$ cat src/rtl/enc8b10b_pkg.sv
// Shared 8b/10b tables and constants: 5b/6b and 3b/4b sub-block lookups,
// legal K-character test, bit-reversal helpers and code-word widths.
package enc8b10b_pkg;

    localparam int SYM_W   = 10;
    localparam int WORD_W  = 8;
    localparam int SUB6_W  = 6;
    localparam int SUB4_W  = 4;
    localparam int PRIME_W = 16;
    localparam logic [7:0] K28_5 = 8'hBC;

    // RD- column, written abcdei with 'a' in bit 5; RD+ is the complement where it differs
    function automatic logic [SUB6_W-1:0] fn_5b6b(input logic [4:0] x);
        logic [SUB6_W-1:0] r;
        case (x)
            5'd0:    r = 6'b100111;
            5'd1:    r = 6'b011101;
            5'd2:    r = 6'b101101;
            5'd3:    r = 6'b110001;
            5'd4:    r = 6'b110101;
            5'd5:    r = 6'b101001;
            5'd6:    r = 6'b011001;
            5'd7:    r = 6'b111000;
            5'd8:    r = 6'b111001;
            5'd9:    r = 6'b100101;
            5'd10:   r = 6'b010101;
            5'd11:   r = 6'b110100;
            5'd12:   r = 6'b001101;
            5'd13:   r = 6'b101100;
            5'd14:   r = 6'b011100;
            5'd15:   r = 6'b010111;
            5'd16:   r = 6'b011011;
            5'd17:   r = 6'b100011;
            5'd18:   r = 6'b010011;
            5'd19:   r = 6'b110010;
            5'd20:   r = 6'b001011;
            5'd21:   r = 6'b101010;
            5'd22:   r = 6'b011010;
            5'd23:   r = 6'b111010;
            5'd24:   r = 6'b110011;
            5'd25:   r = 6'b100110;
            5'd26:   r = 6'b010110;
            5'd27:   r = 6'b110110;
            5'd28:   r = 6'b001110;
            5'd29:   r = 6'b101110;
            5'd30:   r = 6'b011110;
            5'd31:   r = 6'b101011;
            default: r = 6'b000000;
        endcase
        return r;
    endfunction

    // Data 3b/4b, RD- column written fghj with 'f' in bit 3 (primary D.x.P7 for y=7)
    function automatic logic [SUB4_W-1:0] fn_3b4b_d(input logic [2:0] y);
        logic [SUB4_W-1:0] r;
        case (y)
            3'd0:    r = 4'b1011;
            3'd1:    r = 4'b1001;
            3'd2:    r = 4'b0101;
            3'd3:    r = 4'b1100;
            3'd4:    r = 4'b1101;
            3'd5:    r = 4'b1010;
            3'd6:    r = 4'b0110;
            3'd7:    r = 4'b1110;
            default: r = 4'b0000;
        endcase
        return r;
    endfunction

    function automatic logic [SUB4_W-1:0] fn_3b4b_k(input logic [2:0] y);
        logic [SUB4_W-1:0] r;
        case (y)
            3'd0:    r = 4'b1011;
            3'd1:    r = 4'b0110;
            3'd2:    r = 4'b1010;
            3'd3:    r = 4'b1100;
            3'd4:    r = 4'b1101;
            3'd5:    r = 4'b0101;
            3'd6:    r = 4'b1001;
            3'd7:    r = 4'b0111;
            default: r = 4'b0000;
        endcase
        return r;
    endfunction

    function automatic logic fn_k_legal(input logic [7:0] b);
        logic r;
        if (b[4:0] == 5'd28) begin
            r = 1'b1;
        end else begin
            r = (b[7:5] == 3'd7) && ((b[4:0] == 5'd23) || (b[4:0] == 5'd27) ||
                                     (b[4:0] == 5'd29) || (b[4:0] == 5'd30));
        end
        return r;
    endfunction

    // D.x.A7 avoids a run of five identical bits across the sub-block boundary
    function automatic logic fn_use_a7(input logic [4:0] x, input logic rd);
        logic r;
        if (rd) begin
            r = (x == 5'd11) || (x == 5'd13) || (x == 5'd14);
        end else begin
            r = (x == 5'd17) || (x == 5'd18) || (x == 5'd20);
        end
        return r;
    endfunction

    function automatic logic [SUB6_W-1:0] fn_rev6(input logic [SUB6_W-1:0] v);
        logic [SUB6_W-1:0] r;
        for (int i = 0; i < SUB6_W; i++) r[i] = v[SUB6_W-1-i];
        return r;
    endfunction

    function automatic logic [SUB4_W-1:0] fn_rev4(input logic [SUB4_W-1:0] v);
        logic [SUB4_W-1:0] r;
        for (int i = 0; i < SUB4_W; i++) r[i] = v[SUB4_W-1-i];
        return r;
    endfunction

    function automatic logic [WORD_W-1:0] fn_rev8(input logic [WORD_W-1:0] v);
        logic [WORD_W-1:0] r;
        for (int i = 0; i < WORD_W; i++) r[i] = v[WORD_W-1-i];
        return r;
    endfunction

endpackage

$ cat src/rtl/enc_8b10b_gearbox_if.sv
// Byte/K input stream and serializer-side output bundle of the 8b/10b gearbox.
interface enc_8b10b_gearbox_if;
    logic [7:0] data_in;
    logic       k_in;
    logic       valid_in;
    logic [7:0] data_out;
    logic       valid_out;
    logic       rd_out;
    logic       code_err;
    logic       ovf_err;
    logic       unf_err;

    modport master (
        output data_in, k_in, valid_in,
        input  data_out, valid_out, rd_out, code_err, ovf_err, unf_err
    );

    modport slave (
        input  data_in, k_in, valid_in,
        output data_out, valid_out, rd_out, code_err, ovf_err, unf_err
    );
endinterface

$ cat src/rtl/enc_8b10b_core.sv
// Encode stage: one byte (+K flag) per valid clock into a registered 10-bit
// symbol {j,h,g,f,i,e,d,c,b,a}, tracking running disparity per sub-block.
module enc_8b10b_core
    import enc8b10b_pkg::*;
#(
    parameter logic [7:0] K_FILL = K28_5
) (
    input  logic             clk,
    input  logic             rst,
    input  logic [7:0]       data,
    input  logic             k,
    input  logic             valid,
    output logic [SYM_W-1:0] code,
    output logic             code_vld,
    output logic             rd,
    output logic             k_bad
);

    logic [SYM_W-1:0]  code_r;
    logic              code_vld_r;
    logic              rd_r;
    logic              k_bad_r;
    logic [7:0]        byte_s;
    logic              illegal_s;
    logic [4:0]        x_s;
    logic [2:0]        y_s;
    logic [SUB6_W-1:0] six_s;
    logic [SUB6_W-1:0] six_rd_s;
    logic              unbal6_s;
    logic              flip6_s;
    logic              rd_mid_s;
    logic [SUB4_W-1:0] four_s;
    logic [SUB4_W-1:0] four_rd_s;
    logic              unbal4_s;
    logic              flip4_s;
    logic              rd_next_s;
    logic [SYM_W-1:0]  code_s;

    // Table lookup and disparity selection for the current byte
    always_comb begin
        byte_s    = data;
        illegal_s = 1'b0;
        if (k && !fn_k_legal(data)) begin
            byte_s    = K_FILL;
            illegal_s = 1'b1;
        end else begin
            byte_s    = data;
            illegal_s = 1'b0;
        end
        x_s = byte_s[4:0];
        y_s = byte_s[7:5];

        if (k && (x_s == 5'd28)) begin
            six_s = 6'b001111;
        end else begin
            six_s = fn_5b6b(x_s);
        end
        unbal6_s = ($countones(six_s) != 32'd3);
        // D.7 is balanced yet still alternates with disparity
        flip6_s  = unbal6_s || (!k && (x_s == 5'd7));
        if (rd_r && flip6_s) begin
            six_rd_s = ~six_s;
        end else begin
            six_rd_s = six_s;
        end
        rd_mid_s = rd_r ^ unbal6_s;

        if (k) begin
            four_s  = fn_3b4b_k(y_s);
            flip4_s = 1'b1;
        end else begin
            if ((y_s == 3'd7) && fn_use_a7(x_s, rd_mid_s)) begin
                four_s = 4'b0111;
            end else begin
                four_s = fn_3b4b_d(y_s);
            end
            flip4_s = (y_s == 3'd0) || (y_s == 3'd3) || (y_s == 3'd4) || (y_s == 3'd7);
        end
        unbal4_s = ($countones(four_s) != 32'd2);
        if (rd_mid_s && flip4_s) begin
            four_rd_s = ~four_s;
        end else begin
            four_rd_s = four_s;
        end
        rd_next_s = rd_mid_s ^ unbal4_s;
        code_s    = {fn_rev4(four_rd_s), fn_rev6(six_rd_s)};
    end

    // Symbol register; disparity only moves when a byte is accepted
    always_ff @(posedge clk) begin
        if (rst) begin
            code_r     <= {SYM_W{1'b0}};
            code_vld_r <= 1'b0;
            rd_r       <= 1'b0;
            k_bad_r    <= 1'b0;
        end else if (valid) begin
            code_r     <= code_s;
            code_vld_r <= 1'b1;
            rd_r       <= rd_next_s;
            k_bad_r    <= illegal_s;
        end else begin
            code_vld_r <= 1'b0;
            k_bad_r    <= 1'b0;
        end
    end

    assign code     = code_r;
    assign code_vld = code_vld_r;
    assign rd       = rd_r;
    assign k_bad    = k_bad_r;

endmodule

$ cat src/rtl/enc_8b10b_gearbox.sv
// 8b/10b encoder plus 10-to-8 gearbox feeding the serializer one word per clock.
// Optional macro ENC_MSB_FIRST_EN: 'a' leaves on data_out[7] instead of data_out[0].
module enc_8b10b_gearbox
    import enc8b10b_pkg::*;
#(
    parameter int         BUF_W  = 32,
    parameter logic [7:0] K_FILL = K28_5
) (
    input  logic              clk,
    input  logic              rst,
    enc_8b10b_gearbox_if.slave bus
);

    localparam int FILL_W = $clog2(BUF_W + 1);

    logic [SYM_W-1:0]  code_s;
    logic              code_vld_s;
    logic              rd_s;
    logic              k_bad_s;
    logic [BUF_W-1:0]  buf_r;
    logic [FILL_W-1:0] fill_r;
    logic              started_r;
    logic [WORD_W-1:0] data_out_r;
    logic              valid_out_r;
    logic              code_err_r;
    logic              ovf_err_r;
    logic              unf_err_r;
    logic              pop_s;
    logic              unf_s;
    logic              drop_s;
    logic [FILL_W-1:0] fill_pop_s;
    logic [FILL_W:0]   room_s;
    logic [FILL_W-1:0] fill_nxt_s;
    logic [BUF_W-1:0]  buf_pop_s;
    logic [BUF_W-1:0]  buf_nxt_s;
    logic [WORD_W-1:0] word_s;

    enc_8b10b_core #(
        .K_FILL (K_FILL)
    ) u_core (
        .clk      (clk),
        .rst      (rst),
        .data     (bus.data_in),
        .k        (bus.k_in),
        .valid    (bus.valid_in),
        .code     (code_s),
        .code_vld (code_vld_s),
        .rd       (rd_s),
        .k_bad    (k_bad_s)
    );

    // Gearbox next state: pop from the bottom first, then append the symbol at the fill point
    always_comb begin
        pop_s      = 1'b0;
        fill_pop_s = fill_r;
        buf_pop_s  = buf_r;
        drop_s     = 1'b0;
        fill_nxt_s = fill_r;
        buf_nxt_s  = buf_r;
        if ((fill_r >= FILL_W'(WORD_W)) && (started_r || (fill_r >= FILL_W'(PRIME_W)))) begin
            pop_s      = 1'b1;
            fill_pop_s = fill_r - FILL_W'(WORD_W);
            buf_pop_s  = buf_r >> WORD_W;
        end else begin
            pop_s      = 1'b0;
            fill_pop_s = fill_r;
            buf_pop_s  = buf_r;
        end
        unf_s  = started_r && (fill_r < FILL_W'(WORD_W));
        room_s = {1'b0, fill_pop_s} + (FILL_W+1)'(SYM_W);
        if (code_vld_s && (room_s > (FILL_W+1)'(BUF_W))) begin
            drop_s     = 1'b1;
            fill_nxt_s = fill_pop_s;
            buf_nxt_s  = buf_pop_s;
        end else if (code_vld_s) begin
            drop_s     = 1'b0;
            fill_nxt_s = fill_pop_s + FILL_W'(SYM_W);
            buf_nxt_s  = buf_pop_s | (BUF_W'(code_s) << fill_pop_s);
        end else begin
            drop_s     = 1'b0;
            fill_nxt_s = fill_pop_s;
            buf_nxt_s  = buf_pop_s;
        end
    end

`ifdef ENC_MSB_FIRST_EN
    assign word_s = fn_rev8(buf_r[WORD_W-1:0]);
`else
    assign word_s = buf_r[WORD_W-1:0];
`endif

    // Buffer, priming state, output word and sticky error flags
    always_ff @(posedge clk) begin
        if (rst) begin
            buf_r       <= {BUF_W{1'b0}};
            fill_r      <= {FILL_W{1'b0}};
            started_r   <= 1'b0;
            data_out_r  <= {WORD_W{1'b0}};
            valid_out_r <= 1'b0;
            code_err_r  <= 1'b0;
            ovf_err_r   <= 1'b0;
            unf_err_r   <= 1'b0;
        end else begin
            buf_r  <= buf_nxt_s;
            fill_r <= fill_nxt_s;
            if (pop_s) begin
                data_out_r  <= word_s;
                valid_out_r <= 1'b1;
                started_r   <= 1'b1;
            end else begin
                valid_out_r <= 1'b0;
                if (unf_s) begin
                    started_r <= 1'b0;
                end
            end
            if (unf_s) begin
                unf_err_r <= 1'b1;
            end
            if (drop_s) begin
                ovf_err_r <= 1'b1;
            end
            if (k_bad_s) begin
                code_err_r <= 1'b1;
            end
        end
    end

    assign bus.data_out  = data_out_r;
    assign bus.valid_out = valid_out_r;
    assign bus.rd_out    = rd_s;
    assign bus.code_err  = code_err_r;
    assign bus.ovf_err   = ovf_err_r;
    assign bus.unf_err   = unf_err_r;

endmodule

$ cat src/flat_wrapper.sv
// flat-port wrapper written by rule: the top's interface ports become plain ports
module enc_8b10b_gearbox_flat import enc8b10b_pkg::*;
#(
    parameter int         BUF_W  = 32,
    parameter logic [7:0] K_FILL = K28_5
)
  (clk, rst, bus_data_in, bus_k_in, bus_valid_in, bus_data_out, bus_valid_out, bus_rd_out, bus_code_err, bus_ovf_err, bus_unf_err);
  enc_8b10b_gearbox_if bus_i ();
  input  logic clk;
  input  logic rst;
  input wire logic [$bits(bus_i.data_in)-1:0] bus_data_in;
  input wire logic [$bits(bus_i.k_in)-1:0] bus_k_in;
  input wire logic [$bits(bus_i.valid_in)-1:0] bus_valid_in;
  output wire logic [$bits(bus_i.data_out)-1:0] bus_data_out;
  output wire logic [$bits(bus_i.valid_out)-1:0] bus_valid_out;
  output wire logic [$bits(bus_i.rd_out)-1:0] bus_rd_out;
  output wire logic [$bits(bus_i.code_err)-1:0] bus_code_err;
  output wire logic [$bits(bus_i.ovf_err)-1:0] bus_ovf_err;
  output wire logic [$bits(bus_i.unf_err)-1:0] bus_unf_err;
  assign bus_i.data_in = bus_data_in;
  assign bus_i.k_in = bus_k_in;
  assign bus_i.valid_in = bus_valid_in;
  assign bus_data_out = bus_i.data_out;
  assign bus_valid_out = bus_i.valid_out;
  assign bus_rd_out = bus_i.rd_out;
  assign bus_code_err = bus_i.code_err;
  assign bus_ovf_err = bus_i.ovf_err;
  assign bus_unf_err = bus_i.unf_err;
  enc_8b10b_gearbox #(.BUF_W(BUF_W), .K_FILL(K_FILL)) u_core (.clk(clk), .rst(rst), .bus(bus_i));
endmodule
$ cat config.mk
export PLATFORM = ihp-sg13g2
export DESIGN_NAME = enc_8b10b_gearbox_flat
export DESIGN_NICKNAME = d
export VERILOG_FILES = /design/src/rtl/enc8b10b_pkg.sv /design/src/rtl/enc_8b10b_gearbox_if.sv /design/src/rtl/enc_8b10b_core.sv /design/src/rtl/enc_8b10b_gearbox.sv /design/src/flat_wrapper.sv
export SDC_FILE = /design/constraint.sdc
export NUM_CORES = 1
export LEC_CHECK = 0
export BUFFER_PORTS_ARGS = -buffer_cell sg13g2_buf_4
export CORE_MARGIN = 20
export CORE_UTILIZATION = 56
export CTS_CLUSTER_DIAMETER = 30
export DETAILED_ROUTE_END_ITERATION = 16
export GPL_TIMING_DRIVEN = 0
export PLACE_DENSITY = 0.83
export SLEW_MARGIN = 10
export SYNTH_ARGS = -nofsm -noshare
export SYNTH_HDL_FRONTEND = slang
export SYNTH_HIERARCHICAL = 1
export SYNTH_SLANG_ARGS = --single-unit
$ cat constraint.sdc
create_clock -name clk -period 1.9 [get_ports clk]
set_clock_uncertainty 0.15 [all_clocks]
set_input_delay 0.19 -clock clk [delete_from_list [all_inputs] [get_ports clk]]
set_output_delay 0.19 -clock clk [all_outputs]
set_load 0.03 [all_outputs]
### Yosys cells after proc, flatten, opt, wreduce, memory -nomap -nowiden

Memory sizes are Yosys's and may differ from the RTL's.
Cells that the tools add are included.

| cells by class | value |
|---|---|
| $add $sub $neg | 11 |
| multipliers | 0 |
| divide/modulo/power cells | 0 |
| $lt $le $gt $ge | 4 |
| equality and inequality tests | 19 |
| shifts and indexed selects | 1 |
| muxes and demuxes | 23 |
| bitwise gates (word level) | 6 |
| reduce and logical (&&, ||, !) cells | 27 |

Operator list:

| operator | number |
|---|---|
| $mux W32 | 3 |
| $eq A5 B5 Y1 const B | 9 |
| $or A32 B32 Y32 | 1 |
| $shl A10 B6 Y32 | 1 |
| $mux W6 | 5 |
| $eq A5 B4 Y1 const B | 3 |
| $logic_or A1 B1 Y1 | 12 |
| $mux W4 | 3 |
| $mux W1 | 11 |
| $add A1 B1 Y2 | 5 |
| $logic_and A1 B1 Y1 | 10 |
| $eq A3 B3 Y1 const B | 3 |
| $mux W8 | 1 |
| $add A6 B4 Y7 const B | 1 |
| $gt A7 B6 Y1 const B | 1 |
| $add A2 B2 Y3 | 2 |
| $add A6 B4 Y6 const B | 1 |
| $ge A6 B4 Y1 const B | 1 |
| $ge A6 B5 Y1 const B | 1 |
| $lt A6 B4 Y1 const B | 1 |
| $not A6 Y6 | 1 |
| $sub A6 B4 Y6 const B | 1 |
| $eq A5 B3 Y1 const B | 1 |
| $add A3 B2 Y4 | 1 |
| other kinds (10) | 12 |

| storage, ports and cells | value |
|---|---|
| register bits after elaboration | 64 |
| latch bits | 0 |
| RAM bits | 0 |
| memory bits (read-only) | 256 |
| input port bits | 12 |
| output and inout bits | 13 |
| memories | 3 |

Memory list:

| memory | depth | width | read ports | clocked after Yosys merged registers in | wr ports | line | text |
|---|---|---|---|---|---|---|---|
| (name not given) | 32 | 6 | 1 | 0 | 0 | enc8b10b_pkg.sv:15 | `case (x)` |
| (name not given) | 8 | 4 | 1 | 0 | 0 | enc8b10b_pkg.sv:72 | `case (y)` |
| (name not given) | 8 | 4 | 1 | 0 | 0 | enc8b10b_pkg.sv:56 | `case (y)` |

### Longest topological paths before layout

Gate-level depths: netlist of run 1.

| depth | value |
|---|---|
| depth in word-level cells | 26 |
| mapped depth | 14 |

### By module

Netlist of run 1, hierarchy kept.

By module, submodules not included:

| module | instances | cells each | area an instance (µm²) |
|---|---|---|---|
| enc_8b10b_gearbox | 1 | 346 | 5390.1 |
| enc_8b10b_core | 1 | 222 | 2773.9 |

### Worst setup path before layout of run 1

OpenSTA, ideal clock, no wires.

| path | value |
|---|---|
| kind | in2reg |
| start point | input bus_data_in[0] |
| end point | register u_core.u_core.code_r[5] (netlist: u_core/u_core/code[5]) |
| arrival | 1.746 ns |
| data required time | 1.627 ns |
| slack | -0.119 ns |
| cell stages on the path | 14 |
| path buffers | 3 |
| path through | buf_16 > and2_2 > buf_8 > mux2_1 > a221oi_1 > nand2b_1 > o21ai_1 > a22oi_1 > nand2_1 > o21ai_1 > buf_4 > xor2_1 > a21oi_1 > nor2_1 |

| on the way | value |
|---|---|
| longest elaborated chain between the ends | 19 |
| elaborated cells between the ends (all ways) | 29 |

RTL lines:

| element | line | text |
|---|---|---|
| start: declaration | flat_wrapper.sv:11 | `input wire logic [$bits(bus_i.data_in)-1:0] bus_data_in;` |
| $eq A5 B5 Y1 | enc8b10b_pkg.sv:91 | `r = (b[7:5] == 3'd7) && ((b[4:0] == 5'd23) \|\| (b[4:0] == 5'd27) \|\|` |
| $logic_or A1 B1 Y1 (2 in a row) | enc8b10b_pkg.sv:91 |  |
| $logic_or A1 B1 Y1 | enc8b10b_pkg.sv:92 | `(b[4:0] == 5'd29) \|\| (b[4:0] == 5'd30));` |
| $logic_and A1 B1 Y1 | enc8b10b_pkg.sv:91 |  |
| $mux W1 | enc8b10b_pkg.sv:88 | `if (b[4:0] == 5'd28) begin` |
| $logic_not A1 Y1 | enc_8b10b_core.sv:43 | `if (k && !fn_k_legal(data)) begin` |
| $logic_and A1 B1 Y1 | enc_8b10b_core.sv:43 |  |
| $mux W8 * | enc_8b10b_core.sv:43 |  |
| parallel branches: the longest is 9 deep, another holds $mem_v2 Z32 W6 | -- |  |
| $mux W6 * | enc_8b10b_core.sv:61 | `if (rd_r && flip6_s) begin` |
| end signal: assignment | enc_8b10b_core.sv:92 | `code_r <= {SYM_W{1'b0}};` |
| end signal: assignment | enc_8b10b_core.sv:97 | `code_r <= code_s;` |
| end: declaration | enc_8b10b_core.sv:19 | `logic [SYM_W-1:0] code_r;` |

Every way passes the cells marked *.
A chain may end at the register's enable or synchronous reset.

### Final worst setup path of run 1

| path | value |
|---|---|
| start point | input bus_data_in[3] |
| end point | register u_core.u_core.code_r[7] (netlist: u_core/u_core/code[7]) |

| on the way | value |
|---|---|
| longest elaborated chain between the ends | 24 |
| elaborated cells between the ends (all ways) | 52 |

RTL lines:

| element | line | text |
|---|---|---|
| $eq A5 B5 Y1 | enc8b10b_pkg.sv:91 |  |
| $logic_or A1 B1 Y1 (2 in a row) | enc8b10b_pkg.sv:91 |  |
| $logic_or A1 B1 Y1 | enc8b10b_pkg.sv:92 |  |
| $logic_and A1 B1 Y1 | enc8b10b_pkg.sv:91 |  |
| $mux W1 | enc8b10b_pkg.sv:88 |  |
| $logic_not A1 Y1 | enc_8b10b_core.sv:43 |  |
| $logic_and A1 B1 Y1 | enc_8b10b_core.sv:43 |  |
| $mux W8 * | enc_8b10b_core.sv:43 |  |
| parallel branches: the longest is 14 deep, another holds $mem_v2 Z32 W6 | -- |  |
| $mux W4 * | enc_8b10b_core.sv:80 | `if (rd_mid_s && flip4_s) begin` |

Every way passes the cells marked *. The select of a mux whose other input is x is not followed.

==> flow_summary.json, run 1 <==
{
  "gp_congestion": 0.497,
  "drive_above_1_share": 0.154,
  "io_buffers": 20,
  "path_delay_family": "simple AND/OR/NAND/NOR gates",
  "synth.area.top_cells": "dfrbpq_1, a21oi_1, nand2_1",
  "grt_pass1_wl_um": 28400,
  "cts_buffers": 17,
  "synth-warning-count": 5,
  "setup_slack_ns": -0.0655,
  "die_h_um": 161,
  "hold_depth": 5,
  "hold_path_class": "in2reg",
  "r2r-start": "u_core/fill_r[5]$_SDFF_PP0_",
  "fin_area_um2": 10200,
  "fmax_ghz": 0.509,
  "drt_wl_total_um": 18600,
  "final_cell_mix": "dfrbpq_1, tiehi, buf_1, nand2_1, a21oi_1",
  "crit_type": "in2reg",
  "clk_path_buf_depth": 2,
  "hold_end": "u_core/u_core/code[7]$_SDFFE_PP0P_",
  "grt_max_degree": 17,
  "yosysTopAreaCellShare": 0.378,
  "drtAntennaViolNets": 0,
  "clkSlewWorstSetupHoldPaths_ns": 0.03,
  "via_per_inst": 6.57,
  "syn-cell-area_um2": 8160,
  "io-pin-count": 25,
  "p_per_area_nw_per_um2": 353,
  "crit_path_top_delay_cell": "nand4_1",
  "path_cells": "buf_4 -> buf_2 -> buf_8 -> xnor2_1 -> a22oi_1 -> nand2b_1 -> nand4_1 -> and3_1 -> o21ai_1 -> buf_1 -> a21oi_2 -> nor3_2 -> buf_2 -> xnor2_1 -> a21oi_2 -> nor2_2",
  "h-tree-depth": 4,
  "grt_pass1_vias": 4413,
  "rsz0062_at_grt": "yes",
  "syn_inst": 568,
  "required_ns": 1.96,
  "core_um2": 14100,
  "drcViolationCount": 0,
  "drt_iter0_drc": 541,
  "grt_overflow": 0,
  "r2r_slack_ns": 0.09,
  "dr.pass1.iters": 5,
  "syn_area_per_cell_um2": 14.4,
  "stdcell_count": 733,
  "drv_fanout": 1,
  "synth_top_area_cell": "dfrbpq_1",
  "power_leakage_nw": 321,
  "fin_crit_ns": 1.97,
  "fin_crit_sh": 1.03,
  "placed_area_um2": 9200,
  "cpPeakStageDelay_ns": 0.19,
  "taps": 0,
  "syn_to_final_growth_pct": 24.4,
  "initial_core_util": 0.578,
  "cp_max_fo": 8,
  "wire_per_inst_um": 25.4,
  "max-vdd-ir-drop_v": 0.00638,
  "post-route-util": 0.719,
  "setup_viol": 5,
  "synth_seq_area_share": 0.378,
  "cp.arrival_ns": 2.03,
  "diodes": 0,
  "worstHoldStart": "bus_data_in[7]",
  "cts_sinks": 63,
  "die_area_um2": 25800,
  "drv_slew": 0,
  "timing.rr.end": "u_core/buf_r[25]$_SDFF_PP0_",
  "finalHoldViolCount": 0,
  "clock-root-buffer": "buf_4",
  "violations": "fanout limit, setup timing",
  "hpwl_um": 13900,
  "row_count": 31,
  "nNetsFinal": 746,
  "tightest_slew_ns": 0.265,
  "insertion_delay_ns": 0.34,
  "holdWs_ns": 0.105,
  "fp.dieW_um": 161,
  "ys_ff_latch": 63,
  "startpoint_type": "input pin",
  "run_status": "finished, violations left",
  "synth_cell_type_count": 39,
  "relSlewSlack": 0.894,
  "antenna_found_initial": 0,
  "end_kind": "flip-flop",
  "dp_cells": 690,
  "setup_tns_ns": -0.148,
  "r2r_cells": 10,
  "cts_tree": "built",
  "path_buf_inv": 5,
  "grtUsageTotal": 0.0952,
  "num_vias": 4818,
  "maxCapViolCount": 0
}
sequential cells by signal, indices dropped and copies added (netlist names):
register and cells:
u_core/buf_r 32, u_core/bus.code_err 1, u_core/bus.data_out 8, u_core/bus.ovf_err 1, u_core/bus.unf_err 1, u_core/bus.valid_out 1, u_core/fill_r 5, u_core/started_r 1
u_core/u_core/code 10, u_core/u_core/code_vld 1, u_core/u_core/k_bad 1, u_core/u_core/rd 1
worst max-delay path by stage:
stage                   startpoint                                 end  slack, ns  depth (start not counted)
finish              bus_data_in[3]  u_core/u_core/code[7]$_SDFFE_PP0P_      -0.07                         16
global route        bus_data_in[3]  u_core/u_core/code[7]$_SDFFE_PP0P_      -0.13                         16
CTS                 bus_data_in[3]  u_core/u_core/code[9]$_SDFFE_PP0P_      0.005                         17
detailed placement  bus_data_in[0]  u_core/u_core/code[5]$_SDFFE_PP0P_      -0.87                         16
global placement    bus_data_in[1]  u_core/u_core/code[5]$_SDFFE_PP0P_      -0.43                         14
floorplan           bus_data_in[0]  u_core/u_core/code[5]$_SDFFE_PP0P_      -0.10                         14
cells in the mapped netlist (all sizes together):
| cell | instances |
|---|---|
| a22oi | 21 |
| nand3b | 13 |
| tiehi | 2 |
| and2 | 13 |
| or2 | 8 |
| buf | 46 |
| nor2 | 53 |
| nand2 | 64 |
| and4 | 2 |
| and3 | 6 |
| dlygate4sd2 | 1 |
| xor2 | 7 |
| dfrbpq | 63 |
| mux2 | 19 |
| a221oi | 29 |
| or3 | 1 |
| nor2b | 21 |
| o21ai | 31 |
| xnor2 | 11 |
| a21o | 9 |
| a21oi | 64 |
| nand4 | 5 |
| nand3 | 17 |
| nand2b | 15 |
| nor3 | 17 |
| nor4 | 3 |
| inv | 27 |
worst register-to-register path, stage by stage (launching register included):
cell and delay (ns):
dfrbpq_1 0.18, buf_4 0.09, buf_1 0.16, nor2_2 0.10, buf_2 0.15, mux2_1 0.17, buf_8 0.10, buf_8 0.07
buf_1 0.20, a22oi_1 0.11, a221oi_1 0.19
layout make-up:
cell class              count  area (um2)
fillers                   633        3960
plain buffers              44         599
multi-input cells         429        4390
clock buffers              17         392
repair buffers             89        1080
inverters                  27         147
clock inverters             1        5.44
tie cells                  63         457
flip-flops and latches     63        3090
cells by family after synthesis:
kind of cell / synth area share
AOI/OAI and AO/OA: 0.200
xor gates and xnor gates: 0.0320
buffers and inverters: 0.0893
DFF: 0.378
muxes: 0.0424
other: 0.00178
and+or+nand+nor: 0.257
layer usage:
layer   vias to the layer above  wire length, um  global-route usage  part of all wire
Metal1                     2309                -                   -                 -
Metal2                     2180             9680               0.273              0.52
Metal3                      327             6860               0.124              0.37
Metal4                        2             2070             0.00299              0.11
Metal5                        -                6                   0           0.00032
what timing repair did:
item / in CTS / in global routing
endpoints found under the setup margin: 11 / 23
pin swaps: 13 / 22
setup buffers: 14 / 13
hold buffers: 2 / 0
endpoints found under the hold margin: 4 / 0
resized for setup: 28 / 30
where the power goes:
part	total (mW)	switching [mW]	internal, mW
registers	1.92	0.0351	1.88
clock network	1.00	0.366	0.635
logic	0.661	0.361	0.300
through the flow:
| step | worst slack [ns] | total power, mW |
|---|---|---|
| 3_5_place_dp | -0.871 | 2.50 |
| 4_1_cts | 0.00483 | 3.54 |
| 5_1_grt | -0.125 | 3.70 |
| 2_1_floorplan | -0.102 | 2.34 |
| 6_report | -0.0655 | 3.58 |
| 3_3_place_gp | -0.426 | 2.46 |
Power figures use the tool's default switching activity.
==> inputs of run 2 (changes only) <==
--- a/config.mk
+++ b/config.mk
@@ -7,11 +7,11 @@
 export LEC_CHECK = 0
 export BUFFER_PORTS_ARGS = -buffer_cell sg13g2_buf_4
 export CORE_MARGIN = 20
-export CORE_UTILIZATION = 56
+export CORE_UTILIZATION = 55
 export CTS_CLUSTER_DIAMETER = 30
 export DETAILED_ROUTE_END_ITERATION = 16
 export GPL_TIMING_DRIVEN = 0
-export PLACE_DENSITY = 0.83
+export PLACE_DENSITY = 0.82
 export SLEW_MARGIN = 10
 export SYNTH_ARGS = -nofsm -noshare
 export SYNTH_HDL_FRONTEND = slang
==> flow_summary.json, run 2 (same netlist as run 1, synthesis figures left out) <==
{
  "run_status": "finished, violations left",
  "violations": "fanout limit, setup timing",
  "dp_slack_ns": -0.699,
  "cts_tree": "built",
  "cts_buffers": 17,
  "cp_max_fo": 8,
  "setup_slack_ns": -0.183,
  "setup_tns_ns": -1.46,
  "dp_cells": 690,
  "fmax_ghz": 0.480,
  "taps": 0,
  "crit_type": "in2reg",
  "path_delay_family": "buffers and inverters",
  "hpwl_um": 13800,
  "drt_wl_total_um": 19400,
  "path_cells": "buf_8 -> buf_8 -> buf_2 -> buf_4 -> buf_1 -> inv_1 -> o21ai_1 -> o21ai_1 -> a22oi_1 -> nand2_2 -> o21ai_1 -> buf_4 -> buf_2 -> xor2_1 -> a21oi_1 -> nor2_1",
  "power_leakage_nw": 322,
  "h-tree-depth": 4,
  "cts_sinks": 63,
  "gp_congestion": 0.479,
  "drcViolationCount": 0,
  "stdcell_count": 752,
  "drtAntennaViolNets": 0,
  "wire_per_inst_um": 25.8,
  "multi_input_comb_area_um2": 4400,
  "hold_path_class": "in2reg",
  "tightest_slew_ns": 0.280,
  "die_h_um": 162,
  "via_per_inst": 6.64,
  "syn_to_final_growth_pct": 26.4,
  "relSlewSlack": 0.888,
  "diodes": 0,
  "core_um2": 14200,
  "clock-root-buffer": "buf_4",
  "row_count": 31,
  "wl_metal3_um": 7040,
  "rsz0062_at_grt": "yes",
  "max_flop_register": "u_core/buf_r",
  "largest_reg_flops": 32,
  "clkSlewWorstSetupHoldPaths_ns": 0.03,
  "insertion_delay_ns": 0.33,
  "drv_fanout": 1,
  "grt_pass1_vias": 4467,
  "grtUsageTotal": 0.0941,
  "mostFrequentLayoutCell": "buf_1",
  "max-vdd-ir-drop_v": 0.00616,
  "finalHoldViolCount": 0,
  "wl_metal4_um": 2580,
  "antenna_found_initial": 0,
  "maxCapViolCount": 0,
  "initial_core_util": 0.574,
  "required_ns": 1.96,
  "critPathMostFrequentCell": "o21ai_1",
  "cp.arrival_ns": 2.14,
  "cpPeakStageDelay_ns": 0.21,
  "nNetsFinal": 765,
  "total_power_mw": 3.60,
  "drive_above_1_share": 0.158,
  "end_kind": "flip-flop",
  "fin_crit_ns": 2.08,
  "startpoint_type": "input pin",
  "io_buffers": 20,
  "final_cell_mix": "buf_1, dfrbpq_1, tiehi, a21oi_1, nand2_1",
  "num_vias": 4994,
  "drv_slew": 0,
  "drt_iter0_drc": 669,
  "crit_path_top_delay_cell": "o21ai_1",
  "ff_latch_area_um2": 3090,
  "path_buf_inv": 8,
  "setup_viol": 11,
  "wl_metal2_um": 9750,
  "n_fill_cell": 624,
  "io-pin-count": 25,
  "dr.pass1.iters": 5,
  "grt_pass1_wl_um": 28400,
  "clk_path_buf_depth": 2,
  "die_area_um2": 26200,
  "p_per_area_nw_per_um2": 348,
  "grt_max_degree": 17,
  "fin_crit_sh": 1.10,
  "grt_overflow": 0,
  "fp.dieW_um": 162
}
-- run 2: changes by cell type in the layout (fill, tap and decap cells not counted), sizes merged --
| cell | delta |
|---|---|
| buf | +19 |
-- run 2: worst register-to-register path: stages (launching register included) --
cell	delay, ns
dfrbpq_1	0.17
buf_4	0.07
buf_1	0.13
or2_1	0.13
buf_2	0.12
nor2_2	0.09
buf_4	0.12
buf_1	0.20
buf_2	0.15
buf_2	0.14
nand3_1	0.11
o21ai_1	0.05
-- run 2: layout make-up --
class                           instances  share of cell area
Tie cell                               63              0.0443
Clock buffer                           17              0.0380
Sequential cell                        63               0.299
Inverter                               27              0.0144
Clock inverter                          1            0.000527
Timing Repair Buffer                  106               0.117
Multi-Input combinational cell        429               0.426
Buffer                                 46              0.0603
-- run 2: power by group --
| part | switching, mW | internal [mW] |
|---|---|---|
| Clock | 0.361 | 0.635 |
| Combinational | 0.374 | 0.312 |
| Sequential | 0.0328 | 1.88 |
| Total | 0.768 | 2.83 |
-- run 2: through the flow --
stage	hold WS (ns)	instance area (um2)	util
5_1_grt	0.102	10300	0.725
2_1_floorplan	0.0963	8610	-
3_3_place_gp	0.127	8900	0.625
6_report	0.0926	10300	0.725
4_1_cts	0.0706	9810	0.689
3_5_place_dp	0.131	9200	0.646
-- run 2: final timing paths --
path / startpoint / endpoint / slack (ns) / depth (start not counted)
max: bus_k_in / u_core/u_core/code[5]$_SDFFE_PP0P_ / -0.18 / 16
min: bus_data_in[7] / u_core/u_core/code[7]$_SDFFE_PP0P_ / 0.09 / 5
max reg2reg: u_core/fill_r[5]$_SDFF_PP0_ / u_core/buf_r[28]$_SDFF_PP0_ / 0.14 / 11
min reg2reg: u_core/bus.unf_err$_SDFFE_PP0P_ / u_core/bus.unf_err$_SDFFE_PP0P_ / 0.14 / 2
-- run 2: what timing repair did --
item,4_1_cts,5_1_grt
endpoints found under the setup margin,11,22
hold buffers,2,0
setup buffers,20,24
endpoints found under the hold margin,5,0
pin swaps,8,27
resized for setup,9,52
-- run 2: metal layers --
metal   track usage  vias to the layer above  part of all wire
Metal1            -                     2342                 -
Metal2        0.264                     2271              0.50
Metal3        0.122                      375              0.36
Metal4       0.0105                        6              0.13
Metal5            0                        -           0.00062
==> inputs of run 3 (changes only) <==
--- a/config.mk
+++ b/config.mk
@@ -7,11 +7,11 @@
 export LEC_CHECK = 0
 export BUFFER_PORTS_ARGS = -buffer_cell sg13g2_buf_4
 export CORE_MARGIN = 20
-export CORE_UTILIZATION = 55
+export CORE_UTILIZATION = 45
 export CTS_CLUSTER_DIAMETER = 30
 export DETAILED_ROUTE_END_ITERATION = 16
 export GPL_TIMING_DRIVEN = 0
-export PLACE_DENSITY = 0.82
+export PLACE_DENSITY = 0.7
 export SLEW_MARGIN = 10
 export SYNTH_ARGS = -nofsm -noshare
 export SYNTH_HDL_FRONTEND = slang
==> flow_summary.json, run 3 (same netlist as run 1, synthesis figures left out) <==
{
  "gp_congestion": 0.504,
  "crit_type": "in2reg",
  "grtUsageTotal": 0.0817,
  "die_area_um2": 30500,
  "cp.arrival_ns": 2.02,
  "dr.pass1.iters": 5,
  "fin_crit_sh": 1.03,
  "dp_cells": 690,
  "worstHoldStart": "bus_data_in[7]",
  "power_leakage_nw": 503,
  "fin_crit_ns": 1.96,
  "initial_core_util": 0.473,
  "n_fill_cell": 944,
  "setup_slack_ns": -0.0553,
  "io-pin-count": 25,
  "multi_input_comb_area_um2": 4380,
  "fmax_ghz": 0.511,
  "r2r-start": "u_core/fill_r[5]$_SDFF_PP0_",
  "cts_buffers": 17,
  "max-vdd-ir-drop_v": 0.0133,
  "taps": 0,
  "drt_iter0_drc": 553,
  "grt_overflow": 0,
  "total_power_mw": 3.58,
  "hold_depth": 5,
  "clkSlewWorstSetupHoldPaths_ns": 0.03,
  "grt_max_degree": 17,
  "violations": "fanout limit, setup timing",
  "drcViolationCount": 0,
  "r2r_slack_ns": 0.14,
  "grt_pass1_vias": 4486,
  "setup_viol": 5,
  "tightest_slew_ns": 0.235,
  "cts_tree": "built",
  "fp.dieW_um": 175,
  "required_ns": 1.96,
  "row_count": 34,
  "timing.rr.end": "u_core/bus.data_out[4]$_SDFFE_PP0P_",
  "stdcell_count": 738,
  "startpoint_type": "input pin",
  "p_per_area_nw_per_um2": 353,
  "finalHoldViolCount": 0,
  "cp_max_fo": 7,
  "run_status": "finished, violations left",
  "io_buffers": 20,
  "drtAntennaViolNets": 0,
  "hold_path_class": "in2reg",
  "wire_per_inst_um": 26.0,
  "antenna_found_initial": 0,
  "syn_to_final_growth_pct": 24.3,
  "hold_end": "u_core/u_core/code[7]$_SDFFE_PP0P_",
  "num_vias": 4840,
  "drt_wl_total_um": 19200,
  "post-route-util": 0.588,
  "final_cell_mix": "buf_1, dfrbpq_1, tiehi, a21oi_1, nand2_1",
  "via_per_inst": 6.56,
  "cts_sinks": 63,
  "clock-root-buffer": "buf_4",
  "insertion_delay_ns": 0.33,
  "ff_latch_area_um2": 3090,
  "largest_reg_flops": 32,
  "nNetsFinal": 751,
  "r2r_cells": 11,
  "drive_above_1_share": 0.157,
  "hpwl_um": 14100,
  "mostFrequentLayoutCell": "buf_1",
  "end_kind": "flip-flop",
  "h-tree-depth": 4,
  "relSlewSlack": 0.906,
  "clk_path_buf_depth": 2,
  "core_um2": 17300,
  "maxCapViolCount": 0,
  "grt_pass1_wl_um": 28900,
  "drv_fanout": 1,
  "drv_slew": 0,
  "max_flop_register": "u_core/buf_r",
  "die_h_um": 175,
  "diodes": 0
}
-- run 3: changes by cell type in the layout (fill, tap and decap cells not counted), sizes merged --
| cell | before | now |
|---|---|---|
| buf | 166 | 152 |
-- run 3: metrics by stage --
stage / hold WS (ns) / setup TNS [ns] / setup WS (ns) / instance area [um2]
after detailed placement: 0.130 / -6.81 / -0.685 / 9200
after global placement: 0.125 / -4.09 / -0.414 / 8900
after floorplan: 0.0963 / -0.809 / -0.102 / 8610
after global routing: 0.0877 / -0.751 / -0.115 / 10200
after CTS: 0.0753 / -0.0168 / -0.0168 / 9700
final: 0.0801 / -0.164 / -0.0553 / 10200
-- run 3: layout make-up --
class | instances | share of cell area
inverter | 27 | 0.0148
tie | 63 | 0.0450
timing repair buffer | 93 | 0.108
multi-input combinational | 429 | 0.432
buffer | 45 | 0.0577
clock buffer | 17 | 0.0386
sequential | 63 | 0.304
clock inverter | 1 | 0.000536
-- run 3: worst max-delay path, cell delays in order --
cell and delay, ns:
buf_16 0.06, buf_16 0.07, buf_16 0.07, buf_2 0.08, nor2b_2 0.08, o21ai_1 0.09
a21o_1 0.16, a221oi_1 0.18, buf_2 0.14, and3_1 0.14, o21ai_1 0.12, and3_1 0.13
nor3_2 0.16, buf_1 0.12, xor2_1 0.10, a21oi_1 0.07, nor2_1 0.05
-- run 3: power by group --
part           switching (mW)  internal, mW
sequential             0.0337          1.88
clock                   0.371         0.635
combinational           0.359         0.299
-- run 3: how the worst max path moves through the flow --
stage / start / end / cells past startpoint
6_report: bus_data_in[3] / u_core/u_core/code[9]$_SDFFE_PP0P_ / 17
5_1_grt: bus_data_in[3] / u_core/u_core/code[9]$_SDFFE_PP0P_ / 17
4_1_cts: bus_data_in[3] / u_core/u_core/code[2]$_SDFFE_PP0P_ / 16
3_5_place_dp: bus_data_in[1] / u_core/u_core/code[2]$_SDFFE_PP0P_ / 15
3_3_place_gp: bus_data_in[1] / u_core/u_core/code[4]$_SDFFE_PP0P_ / 14
2_1_floorplan: bus_data_in[0] / u_core/u_core/code[5]$_SDFFE_PP0P_ / 14
-- run 3: metal layers --
metal,vias to the layer above,part of all wire,wire length [um],track usage
Metal1,2312,-,-,-
Metal2,2196,0.51,9720,0.224
Metal3,322,0.38,7380,0.112
Metal4,10,0.11,2060,0.00605
Metal5,-,0.0018,34,0
-- run 3: timing repair --
item,CTS,global route
setup buffers,8,22
hold buffers,2,0
pin swaps,8,26
endpoints found under the hold margin,5,0
endpoints found under the setup margin,11,19
gates resized for setup,7,52
